$ cat config.mk
export PLATFORM = asap7
export DESIGN_NAME = fetch_controller
export DESIGN_NICKNAME = d
export VERILOG_FILES = /design/src/rtl/riscv_fetch_pkg.sv /design/src/rtl/fetch_buffer.sv /design/src/rtl/fetch_controller.sv
export SDC_FILE = /design/constraint.sdc
export NUM_CORES = 1
export LEC_CHECK = 0
export BUFFER_PORTS_ARGS = -buffer_cell BUFx2_ASAP7_75t_R
export CORE_ASPECT_RATIO = 0.75
export CORE_MARGIN = 2.5
export CORE_UTILIZATION = 25
export CORNER = WC
export DETAILED_ROUTE_END_ITERATION = 6
export SYNTH_ARGS = -nofsm -noshare
export SYNTH_HDL_FRONTEND = slang
export SYNTH_HIERARCHICAL = 1
export SYNTH_MINIMUM_KEEP_SIZE = 0
export SYNTH_SLANG_ARGS = --single-unit
$ cat constraint.sdc
# times in ps, capacitances in fF
create_clock -name clk -period 800 [get_ports clk]
set_input_delay 40 -clock clk [delete_from_list [all_inputs] [get_ports clk]]
set_output_delay 40 -clock clk [all_outputs]
set_load 2 [all_outputs]
$ cat src/rtl/riscv_fetch_pkg.sv
// Shared types for the instruction fetch front end.
//   fetch_state_t : controller FSM states (IDLE, RUN, FAULT)
//   fetch_entry_t : one buffered fetch, the word plus the PC it came from
//   INSTR_BYTES   : fetch stride in bytes
`timescale 1ns/1ps
package riscv_fetch_pkg;

  typedef enum logic [1:0] {
    IDLE  = 2'd0,
    RUN   = 2'd1,
    FAULT = 2'd2
  } fetch_state_t;

  localparam int unsigned INSTR_BYTES = 4;

  typedef struct packed {
    logic [31:0] pc;
    logic [31:0] instr;
  } fetch_entry_t;

endpackage

$ cat src/rtl/fetch_buffer.sv
// Small circular FIFO of fetch entries between the fetch PC and decode.
// Ports:
//   clk, reset      : clock, asynchronous active-high reset
//   push, tail      : write tail entry (caller guarantees !full or a same-cycle pop)
//   pop             : drop the head entry (caller guarantees !empty)
//   flush           : discard every entry; has priority over push/pop
//   count/full/empty: occupancy
//   head            : oldest entry; reads the reset value 0 until first write
`timescale 1ns/1ps
module fetch_buffer
  import riscv_fetch_pkg::*;
#(
  parameter int DEPTH = 2,
  localparam int PW = $clog2(DEPTH),
  localparam int CW = PW + 1
) (
  input  logic          clk,
  input  logic          reset,
  input  logic          push,
  input  logic          pop,
  input  logic          flush,
  input  fetch_entry_t  tail,
  output logic [CW-1:0] count,
  output logic          full,
  output logic          empty,
  output fetch_entry_t  head
);

  fetch_entry_t  entries [DEPTH];
  logic [PW-1:0] head_ptr;
  logic [PW-1:0] tail_ptr;

  // DEPTH is a power of two, so the pointers wrap by plain overflow.
  always_ff @(posedge clk or posedge reset) begin
    if (reset) begin
      head_ptr <= '0;
      tail_ptr <= '0;
      count    <= '0;
      for (int i = 0; i < DEPTH; i++) entries[i] <= '0;
    end else if (flush) begin
      head_ptr <= '0;
      tail_ptr <= '0;
      count    <= '0;
    end else begin
      if (push) begin
        entries[tail_ptr] <= tail;
        tail_ptr          <= tail_ptr + 1'b1;
      end
      if (pop) head_ptr <= head_ptr + 1'b1;
      if (push && !pop)      count <= count + 1'b1;
      else if (pop && !push) count <= count - 1'b1;
    end
  end

  assign full  = (count == CW'(DEPTH));
  assign empty = (count == '0);
  assign head  = entries[head_ptr];

endmodule

$ cat src/rtl/fetch_controller.sv
// Instruction fetch controller: owns the fetch PC, drives the combinational
// instruction memory, buffers returned words and hands them to decode.
// Ports:
//   clk, reset         : clock, asynchronous active-high reset
//   en                 : fetch enable
//   imem_pc/imem_instr : memory address out, same-cycle word back
//   redirect_valid/pc  : taken branch/jump target (highest priority)
//   out_valid/out_ready: head handshake to decode
//   out_pc/out_instr   : head entry; out_pc_plus4 = out_pc + 4 (mod 2^32)
//   fault              : sticky misaligned-redirect flag, cleared only by reset
//   fetch_count        : number of accepted handshakes (wraps)
`timescale 1ns/1ps
module fetch_controller
  import riscv_fetch_pkg::*;
#(
  parameter logic [31:0] RESET_PC = 32'h0000_0000,
  parameter int          DEPTH    = 2
) (
  input  logic        clk,
  input  logic        reset,
  input  logic        en,
  output logic [31:0] imem_pc,
  input  logic [31:0] imem_instr,
  input  logic        redirect_valid,
  input  logic [31:0] redirect_pc,
  output logic        out_valid,
  input  logic        out_ready,
  output logic [31:0] out_pc,
  output logic [31:0] out_instr,
  output logic [31:0] out_pc_plus4,
  output logic        fault,
  output logic [31:0] fetch_count
);

  localparam int          CW   = $clog2(DEPTH) + 1;
  localparam logic [31:0] STEP = 32'(INSTR_BYTES);

  fetch_state_t  state;
  fetch_state_t  state_next;
  logic [31:0]   fetch_pc;
  logic          push;
  logic          pop;
  logic          flush;
  logic          misaligned;
  logic          take_redirect;
  logic [CW-1:0] buf_count;
  logic          buf_full;
  logic          buf_empty;
  fetch_entry_t  head;
  fetch_entry_t  tail;

  // Redirects are dead once faulted; only reset leaves FAULT.
  assign misaligned    = (redirect_pc[1:0] != 2'b00);
  assign take_redirect = redirect_valid && (state != FAULT);
  assign tail          = '{pc: fetch_pc, instr: imem_instr};

  always_ff @(posedge clk or posedge reset) begin
    if (reset) state <= IDLE;
    else       state <= state_next;
  end

  always_comb begin
    state_next = state;
    case (state)
      IDLE, RUN: begin
        if (take_redirect && misaligned) state_next = FAULT;
        else                             state_next = en ? RUN : IDLE;
      end
      FAULT:   state_next = FAULT;
      default: state_next = IDLE;
    endcase
  end

  // Any redirect flushes the buffer; a pop in the same cycle still counts
  // because decode already consumed the head. A full buffer may only take
  // a new word when the head leaves in the same cycle.
  always_comb begin
    out_valid = !buf_empty && (state != FAULT);
    fault     = (state == FAULT);
    pop       = out_valid && out_ready;
    flush     = take_redirect;
    push      = (state == RUN) && en && !redirect_valid && (!buf_full || pop);
  end

  // A misaligned target leaves fetch_pc untouched so the faulting context
  // stays visible on imem_pc.
  always_ff @(posedge clk or posedge reset) begin
    if (reset)                            fetch_pc <= RESET_PC;
    else if (take_redirect && !misaligned) fetch_pc <= redirect_pc;
    else if (push)                        fetch_pc <= fetch_pc + STEP;
  end

  always_ff @(posedge clk or posedge reset) begin
    if (reset)    fetch_count <= '0;
    else if (pop) fetch_count <= fetch_count + 32'd1;
  end

  fetch_buffer #(.DEPTH(DEPTH)) u_buffer (
    .clk   (clk),
    .reset (reset),
    .push  (push),
    .pop   (pop),
    .flush (flush),
    .tail  (tail),
    .count (buf_count),
    .full  (buf_full),
    .empty (buf_empty),
    .head  (head)
  );

  assign imem_pc      = fetch_pc;
  assign out_pc       = head.pc;
  assign out_instr    = head.instr;
  assign out_pc_plus4 = head.pc + STEP;

  occupancy_consistent: assert property (
    @(posedge clk) disable iff (reset) ((buf_count == '0) == buf_empty)
  );

endmodule
### Word-level counts from Yosys, hierarchy flattened

Cells that the tools add are included.

* output and inout port bits: 162
* flip-flop bits (word level): 198
* word-level logic and storage cells: 72

* multiplexer cells: 18
* add/sub/neg operators: 7
* $lt $le $gt $ge: 3
* equality and inequality tests: 4
* reductions and logical operators: 27
* bitwise logic cells: 3

Operators with widths (number)
* $mux 64: 4
* $bwmux 128: 1
* $add 32x3->32 const B: 2
* $demux 64 s1: 1
* $mux 32: 2
* $add 32x1->32 const B: 1
* $logic_and 1x1->1: 11
* $mux 2: 4
* $reduce_bool 2->1: 4
* $logic_not 1->1: 6
* $mux 1: 5
* $eq 2x2->1 const B: 2
* $ge 2x2->1 const B: 2
* $logic_not 2->1: 2
* $not 1->2: 2
* $pmux 2 s2: 1
* $reduce_bool 3->1: 1
* $add 1x1->1 const B: 2
* $add 2x1->2 const B: 1
* $eq 2x1->1 const B: 1
* $lt 2x1->1 const B: 1
* $ne 2x2->1 const B: 1
* $reduce_and 2->1: 1
* $reduce_or 2->1: 1
* other kinds (3): 3

### Depth between registers and ports, before layout

Gate-level depths: netlist of run 1.

* depth after elaboration: 11
* gate-level depth with buffers: 13
* gate-level depth less buffers: 9

### Hierarchy

Netlist of run 1, hierarchy kept.

Modules (own cells, without submodules)
* fetch_buffer: times used 1, cells each 647, seq. area each 50.039 µm², area an instance 95.791 µm²
* fetch_controller: times used 1, cells each 481, seq. area each 24.261 µm², area an instance 65.800 µm²

### Worst setup path after synthesis of run 1

OpenSTA, ideal clock, no wires.

* path type: reg2out
* start: register u_buffer.head_ptr
* end: output out_pc_plus4[31]
* path buffers: 2
* slack: 146.7 ps
* arrival: 613.3 ps
* required time: 760.0 ps
* stages on the path, launching flop included: 10
* path through: DFFASRHQNx1 > BUFx2 > BUFx2 > NAND2x1 > OA21x2 > AND5x2 > AND3x1 > AND4x1 > AND5x1 > XOR2x2

* longest elaborated chain between the ends: 5

Ends and longest elaborated chain
* start: declaration: line fetch_buffer.sv:30 `logic [PW-1:0] head_ptr;`
* start signal: assignment: line fetch_buffer.sv:49 `if (pop) head_ptr <= head_ptr + 1'b1;`
* $not 1->2 (implied by the code): line fetch_buffer.sv:57 `assign head = entries[head_ptr];`
* $mux 64 (implied by the code) (3 in a row): line fetch_buffer.sv:57
* named net out_pc[5]: line fetch_controller.sv:28 `output logic [31:0] out_pc,`
* $add 32x3->32: line fetch_controller.sv:114 `assign out_pc_plus4 = head.pc + STEP;`
* end: declaration: line fetch_controller.sv:30 `output logic [31:0] out_pc_plus4,`

The timed path passes the listed nets, and every way through them passes these cells. The select of a mux whose other input is x is not followed.

### Worst setup path after layout of run 1

* start: register u_buffer.head_ptr
* end: output out_pc_plus4[31]

* longest elaborated chain between the ends: 5

Ends and longest elaborated chain (line)
* $not 1->2 (implied by the code): fetch_buffer.sv:57
* $mux 64 (implied by the code) (3 in a row): fetch_buffer.sv:57
* $add 32x3->32: fetch_controller.sv:114

Every way passes these cells. The select of a mux whose other input is x is not followed.

==> flow_summary.json, run 1 <==
{
  "nets": 1723,
  "drv_cap": 0,
  "synth_warnings": 33,
  "synth_common_cells": "NAND2x1, DFFASRHQNx1, OA21x2, INVx1, XNOR2x2",
  "clk_path_buf_depth": 2,
  "routed_via_density": 6.60,
  "rsz0062_at_grt": "no",
  "timing.final.crit_share_pct": 96.2,
  "final_layout_size_suffix_gt1_share_pct": 44.4,
  "slew_violations": 0,
  "syn_area_per_cell_um2": 0.143,
  "r2r-start": "state[0]",
  "synth_seq_cells": 196,
  "cts_buffers": 17,
  "total_power_mw": 1.12,
  "grt.overflow.total": 0,
  "place.gp.congestion": 0.545,
  "setup_tns_ps": 0,
  "h-tree-depth": 4,
  "crit_family": "simple AND/OR/NAND/NOR gates",
  "finalInstanceArea_um2": 205,
  "period_needed_ps": 769,
  "start_util_pct": 25.6,
  "synthAdderAreaFrac_pct": 0,
  "ys_async_sr_fraction_pct": 100,
  "path_class": "flip-flop to output port",
  "synth_simple_gate_area_share_pct": 21.6,
  "outcome": "complete, no violations",
  "dieWidth_um": 34.4,
  "hp-start": "imem_instr[22]",
  "postRouteAntennaNets": 0,
  "clkLatencyLatePin_ps": 122,
  "area_growth_pct": 27.0,
  "dp_hpwl_mm": 3.41,
  "synth_cells": 1128,
  "die-area_um2": 928,
  "port_buffers": 228,
  "coreArea_um2": 632,
  "crit_buf_inv": 2,
  "clock-sinks": 196,
  "placedInstanceArea_um2": 188,
  "die_height_um": 27.0,
  "path_cells": "BUFx10 > NAND2x1 > OA21x2 > AND5x2 > AND3x4 > AND4x2 > AND5x1 > XOR2x2 > BUFx2",
  "grt_pass1_wl_mm": 6.67,
  "worstPathMaxFanout": 19,
  "drt_iter0_drc": 257,
  "min_path_cells": 4,
  "r2r_cells": 9,
  "power.density_nw_per_um2": 5470,
  "synth.area.top_cells": "DFFASRHQNx1, OA21x2, NAND2x1, XNOR2x2, INVx1",
  "synth.most_common_cell": "NAND2x1",
  "slew_headroom_pct": 6.25,
  "ys_types": 38,
  "synth_flop_cell": "DFFASRHQNx1",
  "ys_seq_area_share_pct": 46.0,
  "rows": 80,
  "grt_max_degree": 69,
  "clk_pin_slew_ps": 22,
  "max_slew.worst_pin.slew_ps": 300,
  "crit_arrival_ps": 729,
  "ir_drop_mv": 1.66,
  "hp-class": "input port to flip-flop",
  "min_to": "u_buffer/entries[86]",
  "route.detailed.drc": 0,
  "clock_skew_ps": 11.9,
  "start_kind": "flip-flop",
  "hold-worst-slack_ps": 8.65,
  "grt_use_total_pct": 5.80,
  "setup_viol": 0,
  "hold_viol_final": 0,
  "drt_wl_total_mm": 4.56,
  "drtPass1Iterations": 4,
  "vias": 12300,
  "crit_start": "u_buffer/head_ptr",
  "antennaDiodeCount": 0,
  "placedCellCount": 1705,
  "synth_compound_area_share_pct": 17.9,
  "cp-end-kind": "output port",
  "grt_pass1_vias": 11100,
  "syn_area_um2": 162,
  "rrSetupSlack_ps": 128,
  "synth_comb_area_leader": "simple AND/OR/NAND/NOR gates",
  "cp_slowest_cell": "DFFASRHQNx1",
  "crit_path_max_incr_delay_ps": 111,
  "cts-root-buf": "BUFx8",
  "synth_top_area_share_pct": 46.0,
  "synth_xor_area_share_pct": 6.55,
  "required_ps": 760,
  "design.portCount": 231,
  "fmax_mhz": 1300,
  "tritoncts": "done",
  "wl_per_cell_um": 2.44,
  "instances_no_fill": 1866,
  "leakagePower_nw": 2120,
  "worst_r2r_endpoint": "u_buffer/entries[7]",
  "yosys.area.top_type": "DFFASRHQNx1"
}
-- timing repair --
item	in CTS	in global routing
gates resized for setup	3	4
hold buffers	121	3
setup buffers	0	6
hold endpoints to repair	173	4
cloned	0	1
pin swaps	0	1
endpoints found under the setup margin	7	7
-- stage by stage --
stage               util [%]  worst slack (ps)
detailed placement      29.7               106
CTS                     32.3             -9.44
global route            32.5              2.19
finish                  32.5              30.6
floorplan                  -               132
global placement        29.7               109
-- cells by family (layout without fill, tap and decap cells) --
group | count (synthesis) | in the layout
AND/OR/NAND/NOR | 383 | 383
AO/OA/AOI/OAI | 266 | 266
buffers and inverters | 214 | 552
flip-flops | 196 | 196
XOR/XNOR | 66 | 66
other | 3 | 202
-- placed cells by master, fill, tap and decap left out, types with 17 or more instances in the layout --
cell type,n
INVx1,142
AND2x2,31
XNOR2x2,44
OR3x1,38
AND3x1,30
TIEHIx1,196
XOR2x2,22
BUFx2,368
NAND2x1,202
OA21x2,195
AND4x1,17
OR4x1,26
DFFASRHQNx1,196
-- power breakdown --
part           internal, mW  switching [mW]  total (mW)
sequential            0.303          0.0557       0.359
clock                 0.126          0.0957       0.222
combinational         0.275           0.266       0.542
-- tightest hold or removal path: cells and delay by family --
family / cells / cell delay, ps
buffers and inverters: 3 / 77
AO/OA/AOI/OAI: 1 / 35
-- cell type report --
| type | count | area, um2 |
|---|---|---|
| inverter | 146 | 6.49 |
| multi-input combinational | 715 | 74.7 |
| clock inverter | 9 | 1.30 |
| timing repair buffer | 376 | 27.9 |
| tie | 202 | 8.84 |
| fill | 3016 | 427 |
| tap | 201 | 5.86 |
| sequential | 196 | 74.3 |
| clock buffer | 21 | 5.80 |
-- registers in the layout (all words and copies together), names as in the netlist --
register / count
u_buffer/entries: 128
imem_pc: 30
u_buffer/head_ptr: 1
fetch_count: 32
state: 2
u_buffer/tail_ptr: 1
u_buffer/count: 2
-- worst max path at each step --
stage	slack [ps]	cells past startpoint	endpoint
5_1_grt	2	9	out_pc_plus4[25]
6_report	31	9	out_pc_plus4[31]
3_5_place_dp	106	9	out_pc_plus4[31]
2_1_floorplan	132	1	u_buffer/count[0]
4_1_cts	-9	9	out_pc_plus4[31]
3_3_place_gp	109	9	out_pc_plus4[31]
-- metal layers --
| layer | routed length (um) | GRT usage (%) | vias up |
|---|---|---|---|
| M3 | 2170 | 11.3 | 715 |
| M2 | 1720 | 12.4 | 6825 |
| M6 | 0 | 0 | 0 |
| M7 | 0 | 0 | - |
| M1 | - | - | 4564 |
| M4 | 427 | 2.48 | 203 |
| M5 | 243 | 2.27 | 0 |
No activity file was read; power rests on OpenSTA's default activity.
==> inputs of run 2 (changes only) <==
ABC_AREA = 1   (was not set)
==> run 2 against run 1 <==
Against the previous run: maximum frequency rose by 9.6%; highest routed layer unchanged; hold slack got worse by 2.8 ps; sequential power rose by 14%; critical path type unchanged; area after synthesis rose by 11%; non-clock buffer count rose by 90; sequential share of layout area fell by 4.1 points; global-route usage rose by 0.16 points; flip-flop and latch count did not move; via count rose by 11%; largest power group unchanged; utilization rose by 0.097 points; die area rose by 9.5%.
==> flow_summary.json, run 2 <==
{
  "outcome": "complete, no violations",
  "design.portCount": 231,
  "syn_area_per_cell_um2": 0.140,
  "dp_slack_ps": 133,
  "hold_viol_final": 0,
  "start_util_pct": 25.4,
  "clock_skew_ps": 15.4,
  "setup_tns_ps": 0,
  "clk_pin_slew_ps": 23,
  "top_register": "u_buffer/entries",
  "min_path_cells": 4,
  "synth_cells": 1290,
  "die-area_um2": 1020,
  "clk_path_buf_depth": 2,
  "placedCellCount": 1895,
  "crit_path_max_incr_delay_ps": 92,
  "die_height_um": 28.2,
  "area_growth_pct": 28.4,
  "max_slew.worst_pin.slew_ps": 249,
  "nets": 1986,
  "timing.final.crit_share_pct": 87.7,
  "hp-class": "input port to flip-flop",
  "ys_async_sr_fraction_pct": 100,
  "cp_slowest_cell": "DFFASRHQNx1",
  "grt_pass1_wl_mm": 7.49,
  "wl_per_cell_um": 2.36,
  "dieWidth_um": 36.0,
  "grt_pass1_vias": 12700,
  "ys_seq_area_share_pct": 41.3,
  "synth_top_area_share_pct": 41.3,
  "fmax_mhz": 1420,
  "drt_wl_total_mm": 5.06,
  "period_needed_ps": 702,
  "port_buffers": 228,
  "post-route-util_pct": 32.5,
  "grt_max_degree": 71,
  "antennaDiodeCount": 0,
  "ir_drop_mv": 1.70,
  "finalInstanceArea_um2": 231,
  "synth_flop_cell": "DFFASRHQNx1",
  "path_class": "flip-flop to output port",
  "cts_buffers": 17,
  "start_kind": "flip-flop",
  "dp_hpwl_mm": 3.97,
  "slew_headroom_pct": 22.3,
  "clkLatencyLatePin_ps": 127,
  "setup_viol": 0,
  "h-tree-depth": 4,
  "synth_seq_cells": 196,
  "drv_cap": 0,
  "routed_via_density": 6.37,
  "cts-root-buf": "BUFx8",
  "required_ps": 760,
  "r2r_cells": 10,
  "placedInstanceArea_um2": 206,
  "drt_iter0_drc": 226,
  "tritoncts": "done",
  "drtPass1Iterations": 4,
  "synth_warnings": 33,
  "total_power_mw": 1.37,
  "worst_slack_ps": 98.1,
  "leakagePower_nw": 2300,
  "crit_arrival_ps": 662,
  "syn_area_um2": 180,
  "postRouteAntennaNets": 0,
  "layout_common_cells": "BUFx2, NOR2x1, DFFASRHQNx1, TIEHIx1, INVx1",
  "rsz0062_at_grt": "no",
  "final_common_cell": "BUFx2",
  "ys_types": 37,
  "place.gp.congestion": 0.572,
  "largest_reg_flops": 128,
  "hold-worst-slack_ps": 5.90,
  "grt_use_total_pct": 5.96,
  "synth.most_common_cell": "NOR2x1",
  "slew_violations": 0,
  "coreArea_um2": 710,
  "route.detailed.drc": 0,
  "power.density_nw_per_um2": 5920,
  "cp-end-kind": "output port",
  "worstPathMaxFanout": 16,
  "path_cells": "BUFx6f > BUFx2 > AO21x1 > AND2x2 > AND3x1 > NAND2x1 > NOR2x1 > NAND2x1 > XNOR2x2 > BUFx2",
  "rows": 85,
  "synth_common_cells": "NOR2x1, DFFASRHQNx1, INVx1, NAND2x1, OAI21x1",
  "clock-sinks": 196,
  "synth.area.top_cells": "DFFASRHQNx1, NOR2x1, NAND2x1, OAI21x1, AOI21x1",
  "final_layout_size_suffix_gt1_share_pct": 32.9,
  "vias": 13600,
  "yosys.area.top_type": "DFFASRHQNx1",
  "instances_no_fill": 2143,
  "grt.overflow.total": 0
}
-- run 2: cell types whose count changed after synthesis, moves of 16 or more --
cell | previous run | this run
OAI21x1 | 7 | 111
XNOR2x2 | 44 | 8
AO21x1 | 16 | 77
AOI22x1 | 0 | 22
AOI21x1 | 2 | 79
BUFx2 | 38 | 16
NAND2x1 | 202 | 151
NOR2x1 | 13 | 222
OR3x1 | 38 | 4
OA21x2 | 195 | 5
INVx1 | 145 | 161
XOR2x2 | 22 | 57
OR4x1 | 26 | 1
-- run 2: final cells by class --
class / instances / area, um2
well taps: 213 / 6.21
clock buffers: 17 / 5.31
tie cells: 202 / 8.84
fillers: 3279 / 479
inverters: 167 / 7.49
repair buffers: 466 / 34.7
multi-input cells: 867 / 90.7
flip-flops and latches: 196 / 74.3
clock inverters: 15 / 3.62
-- run 2: where the power goes --
group	internal, mW	switching [mW]	total [mW]
Clock	0.125	0.110	0.234
Sequential	0.333	0.0779	0.411
Combinational	0.314	0.407	0.723
Total	0.772	0.595	1.37
-- run 2: worst max-delay path, delay by kind of cell, from the launching register on --
family          cells  cell delay [ps]
compound gates      1               66
simple gates        5              203
flops               1               92
buf+inv             3              119
xor+xnor            1               56
-- run 2: final timing paths --
| kind | to | slack [ps] | from |
|---|---|---|---|
| setup reg to reg | u_buffer/entries[122] | 162 | u_buffer/count[1] |
| min in group asynchronous | u_buffer/count[0] | 26 | reset |
| hold reg to reg | u_buffer/entries[87] | 81 | u_buffer/entries[87] |
| setup / recovery | out_pc_plus4[23] | 98 | u_buffer/head_ptr |
| hold / removal | state[0] | 6 | redirect_pc[1] |
| max in group asynchronous | fetch_count[15] | 549 | reset |
-- run 2: cell families after synthesis --
kind of cell	synth area share (%)
xor gates and xnor gates	5.79
buffers and inverters	8.28
AOI/OAI and AO/OA	18.7
DFF	41.3
and+or+nand+nor	25.9
other	0.0729
-- run 2: routing by layer --
layer  part of all wire [%]  track usage [%]  vias to the layer above  routed length [um]
M4                       11             2.96                      172                 572
M6                        0                0                        0                   0
M2                       41             13.6                     7600                2060
M3                       44             10.7                      743                2210
M5                      4.4             2.02                        0                 221
M7                        0                0                        -                   0
M1                        -                -                     5129                   -
-- run 2: repair_timing --
| item | 4_1_cts | 5_1_grt |
|---|---|---|
| setup endpoints to repair | 6 | 0 |
| setup buffers | 4 | 0 |
| hold endpoints to repair | 162 | 21 |
| hold buffers | 198 | 14 |
| resized for setup | 0 | 0 |
==> inputs of run 3 (changes only) <==
--- a/config.mk
+++ b/config.mk
@@ -13,4 +13,6 @@
 export CORNER = WC
 export DETAILED_ROUTE_END_ITERATION = 6
+export HOLD_SLACK_MARGIN = 10.0
+export RECOVER_POWER = 100
 export SYNTH_ARGS = -nofsm -noshare
 export SYNTH_HDL_FRONTEND = slang
==> constraint.sdc (replaced) <==
# times in ps, capacitances in fF
create_clock -name clk -period 800 [get_ports clk]
set_input_delay 40 -clock clk [delete_from_list [all_inputs] [get_ports clk]]
set_output_delay 40 -clock clk [all_outputs]
set_load 5 [all_outputs]
==> run 3 against run 2 <==
Against the previous run: the flow now finishes with violations (max-slew violations); largest cell class unchanged; count of clock-buffer cells in the layout did not move; sequential power barely moved; utilization barely moved.
==> flow_summary.json, run 3 (synthesis gave the netlist of run 2 again) <==
{
  "nets": 2007,
  "instances_no_fill": 2164,
  "start_kind": "flip-flop",
  "rsz0062_at_grt": "no",
  "wl_per_cell_um": 2.36,
  "place.gp.congestion": 0.568,
  "grt.overflow.total": 0,
  "required_ps": 760,
  "hp-class": "input port to flip-flop",
  "path_class": "flip-flop to output port",
  "route.detailed.drc": 0,
  "outcome": "complete, but fails checks",
  "setup_tns_ps": 0,
  "die-area_um2": 1020,
  "clock-sinks": 196,
  "rows": 85,
  "crit_start": "u_buffer/head_ptr",
  "timing.final.crit_share_pct": 96.0,
  "crit_arrival_ps": 728,
  "placedCellCount": 1893,
  "largest_reg_flops": 128,
  "die_height_um": 28.2,
  "hp-start": "redirect_pc[18]",
  "route.m4.wl_um": 566,
  "drt_wl_total_mm": 5.12,
  "vias": 13900,
  "top_register": "u_buffer/entries",
  "cts-root-buf": "BUFx8",
  "cts_buffers": 17,
  "drv_cap": 0,
  "crit_family": "simple AND/OR/NAND/NOR gates",
  "slew_violations": 133,
  "setup_viol": 0,
  "hold_viol_final": 0,
  "crit_buf_inv": 2,
  "leakagePower_nw": 2320,
  "fmax_mhz": 1300,
  "slew_headroom_pct": -106,
  "dp_hpwl_mm": 3.92,
  "max_slew.worst_pin.slew_ps": 659,
  "wl_m2_mm": 2.09,
  "clk_path_buf_depth": 2,
  "r2r-start": "u_buffer/count[0]",
  "design.portCount": 231,
  "grt_pass1_vias": 12500,
  "cp_slowest_cell": "DFFASRHQNx1",
  "post-route-util_pct": 32.6,
  "path_cells": "BUFx12 > NOR2x1 > AO21x1 > AND2x2 > AND3x1 > NAND2x1 > NOR2x1 > NAND2x1 > XNOR2x2 > BUFx2",
  "postRouteAntennaNets": 0,
  "drtPass1Iterations": 4,
  "cts_setup_buffers": 0,
  "worstPathMaxFanout": 31,
  "clk_pin_slew_ps": 23,
  "cp-end-kind": "output port",
  "final_common_cell": "BUFx2",
  "crit_path_max_incr_delay_ps": 132,
  "drt_iter0_drc": 247,
  "h-tree-depth": 4,
  "coreArea_um2": 710,
  "clock_skew_ps": 15.2,
  "area_growth_pct": 28.5,
  "final_layout_size_suffix_gt1_share_pct": 33.2,
  "grt_pass1_wl_mm": 7.53,
  "port_buffers": 228,
  "power.density_nw_per_um2": 6510,
  "start_util_pct": 25.4,
  "antennaDiodeCount": 0,
  "tritoncts": "done",
  "ir_drop_mv": 2.99,
  "clkLatencyLatePin_ps": 126,
  "routed_via_density": 6.41,
  "layout_common_cells": "BUFx2, NOR2x1, DFFASRHQNx1, TIEHIx1, INVx1",
  "grt_max_degree": 63,
  "period_needed_ps": 768,
  "violations": "max-slew violations",
  "hold-worst-slack_ps": 18.8,
  "dieWidth_um": 36.0,
  "grt_use_total_pct": 5.98,
  "wl_m3_mm": 2.22
}
==> run 3: power by group <==
group | switching [mW] | internal (mW) | leakage [nW]
combinational | 0.540 | 0.319 | 1650
sequential | 0.0774 | 0.333 | 524
clock | 0.110 | 0.124 | 150
==> run 3: cell type report <==
cell class,instances,area [um2]
Fill cell,3293,479
Multi-Input combinational cell,867,90.6
Sequential cell,196,74.3
Timing Repair Buffer,487,36.0
Tie cell,202,8.84
Inverter,167,7.35
Tap cell,213,6.21
Clock buffer,17,5.31
Clock inverter,15,2.78
==> run 3: metrics by stage <==
stage | power [mW] | cell area [um2] | setup slack, ps
detailed placement | 1.25 | 206 | 152
floorplan | 1.03 | 189 | 132
CTS | 1.52 | 231 | 11.0
global route | 1.57 | 231 | 0.226
finish | 1.51 | 231 | 32.3
global placement | 1.25 | 206 | 154
==> run 3: repair_timing <==
item,in CTS,in global routing
hold endpoints to repair,173,3
hold buffers,235,3
endpoints found under the setup margin,0,7
gates resized for setup,0,3
==> run 3: routing by layer <==
metal | global-route usage (%) | part of all wire (%)
M2 | 14.0 | 41
M5 | 2.14 | 4.7
M3 | 10.6 | 43
M4 | 2.77 | 11
M6 | 0 | 0
M7 | 0 | 0
==> run 3: final timing paths <==
check | to | slack (ps) | cells after the start
worst min register to register | u_buffer/entries[90] | 81 | 1
min in group asynchronous | imem_pc[3] | 123 | 5
max in group asynchronous | u_buffer/entries[103] | 191 | 6
worst max-delay path | out_pc_plus4[23] | 32 | 10
worst min-delay path | imem_pc[18] | 19 | 6
worst max register to register | u_buffer/entries[30] | 74 | 12
==> run 3: tightest hold or removal path, cell delays in order <==
cell and delay [ps]:
BUFx2 24, BUFx2 27, BUFx2 27, NOR2x1 14
BUFx2 25, AOI21x1 11
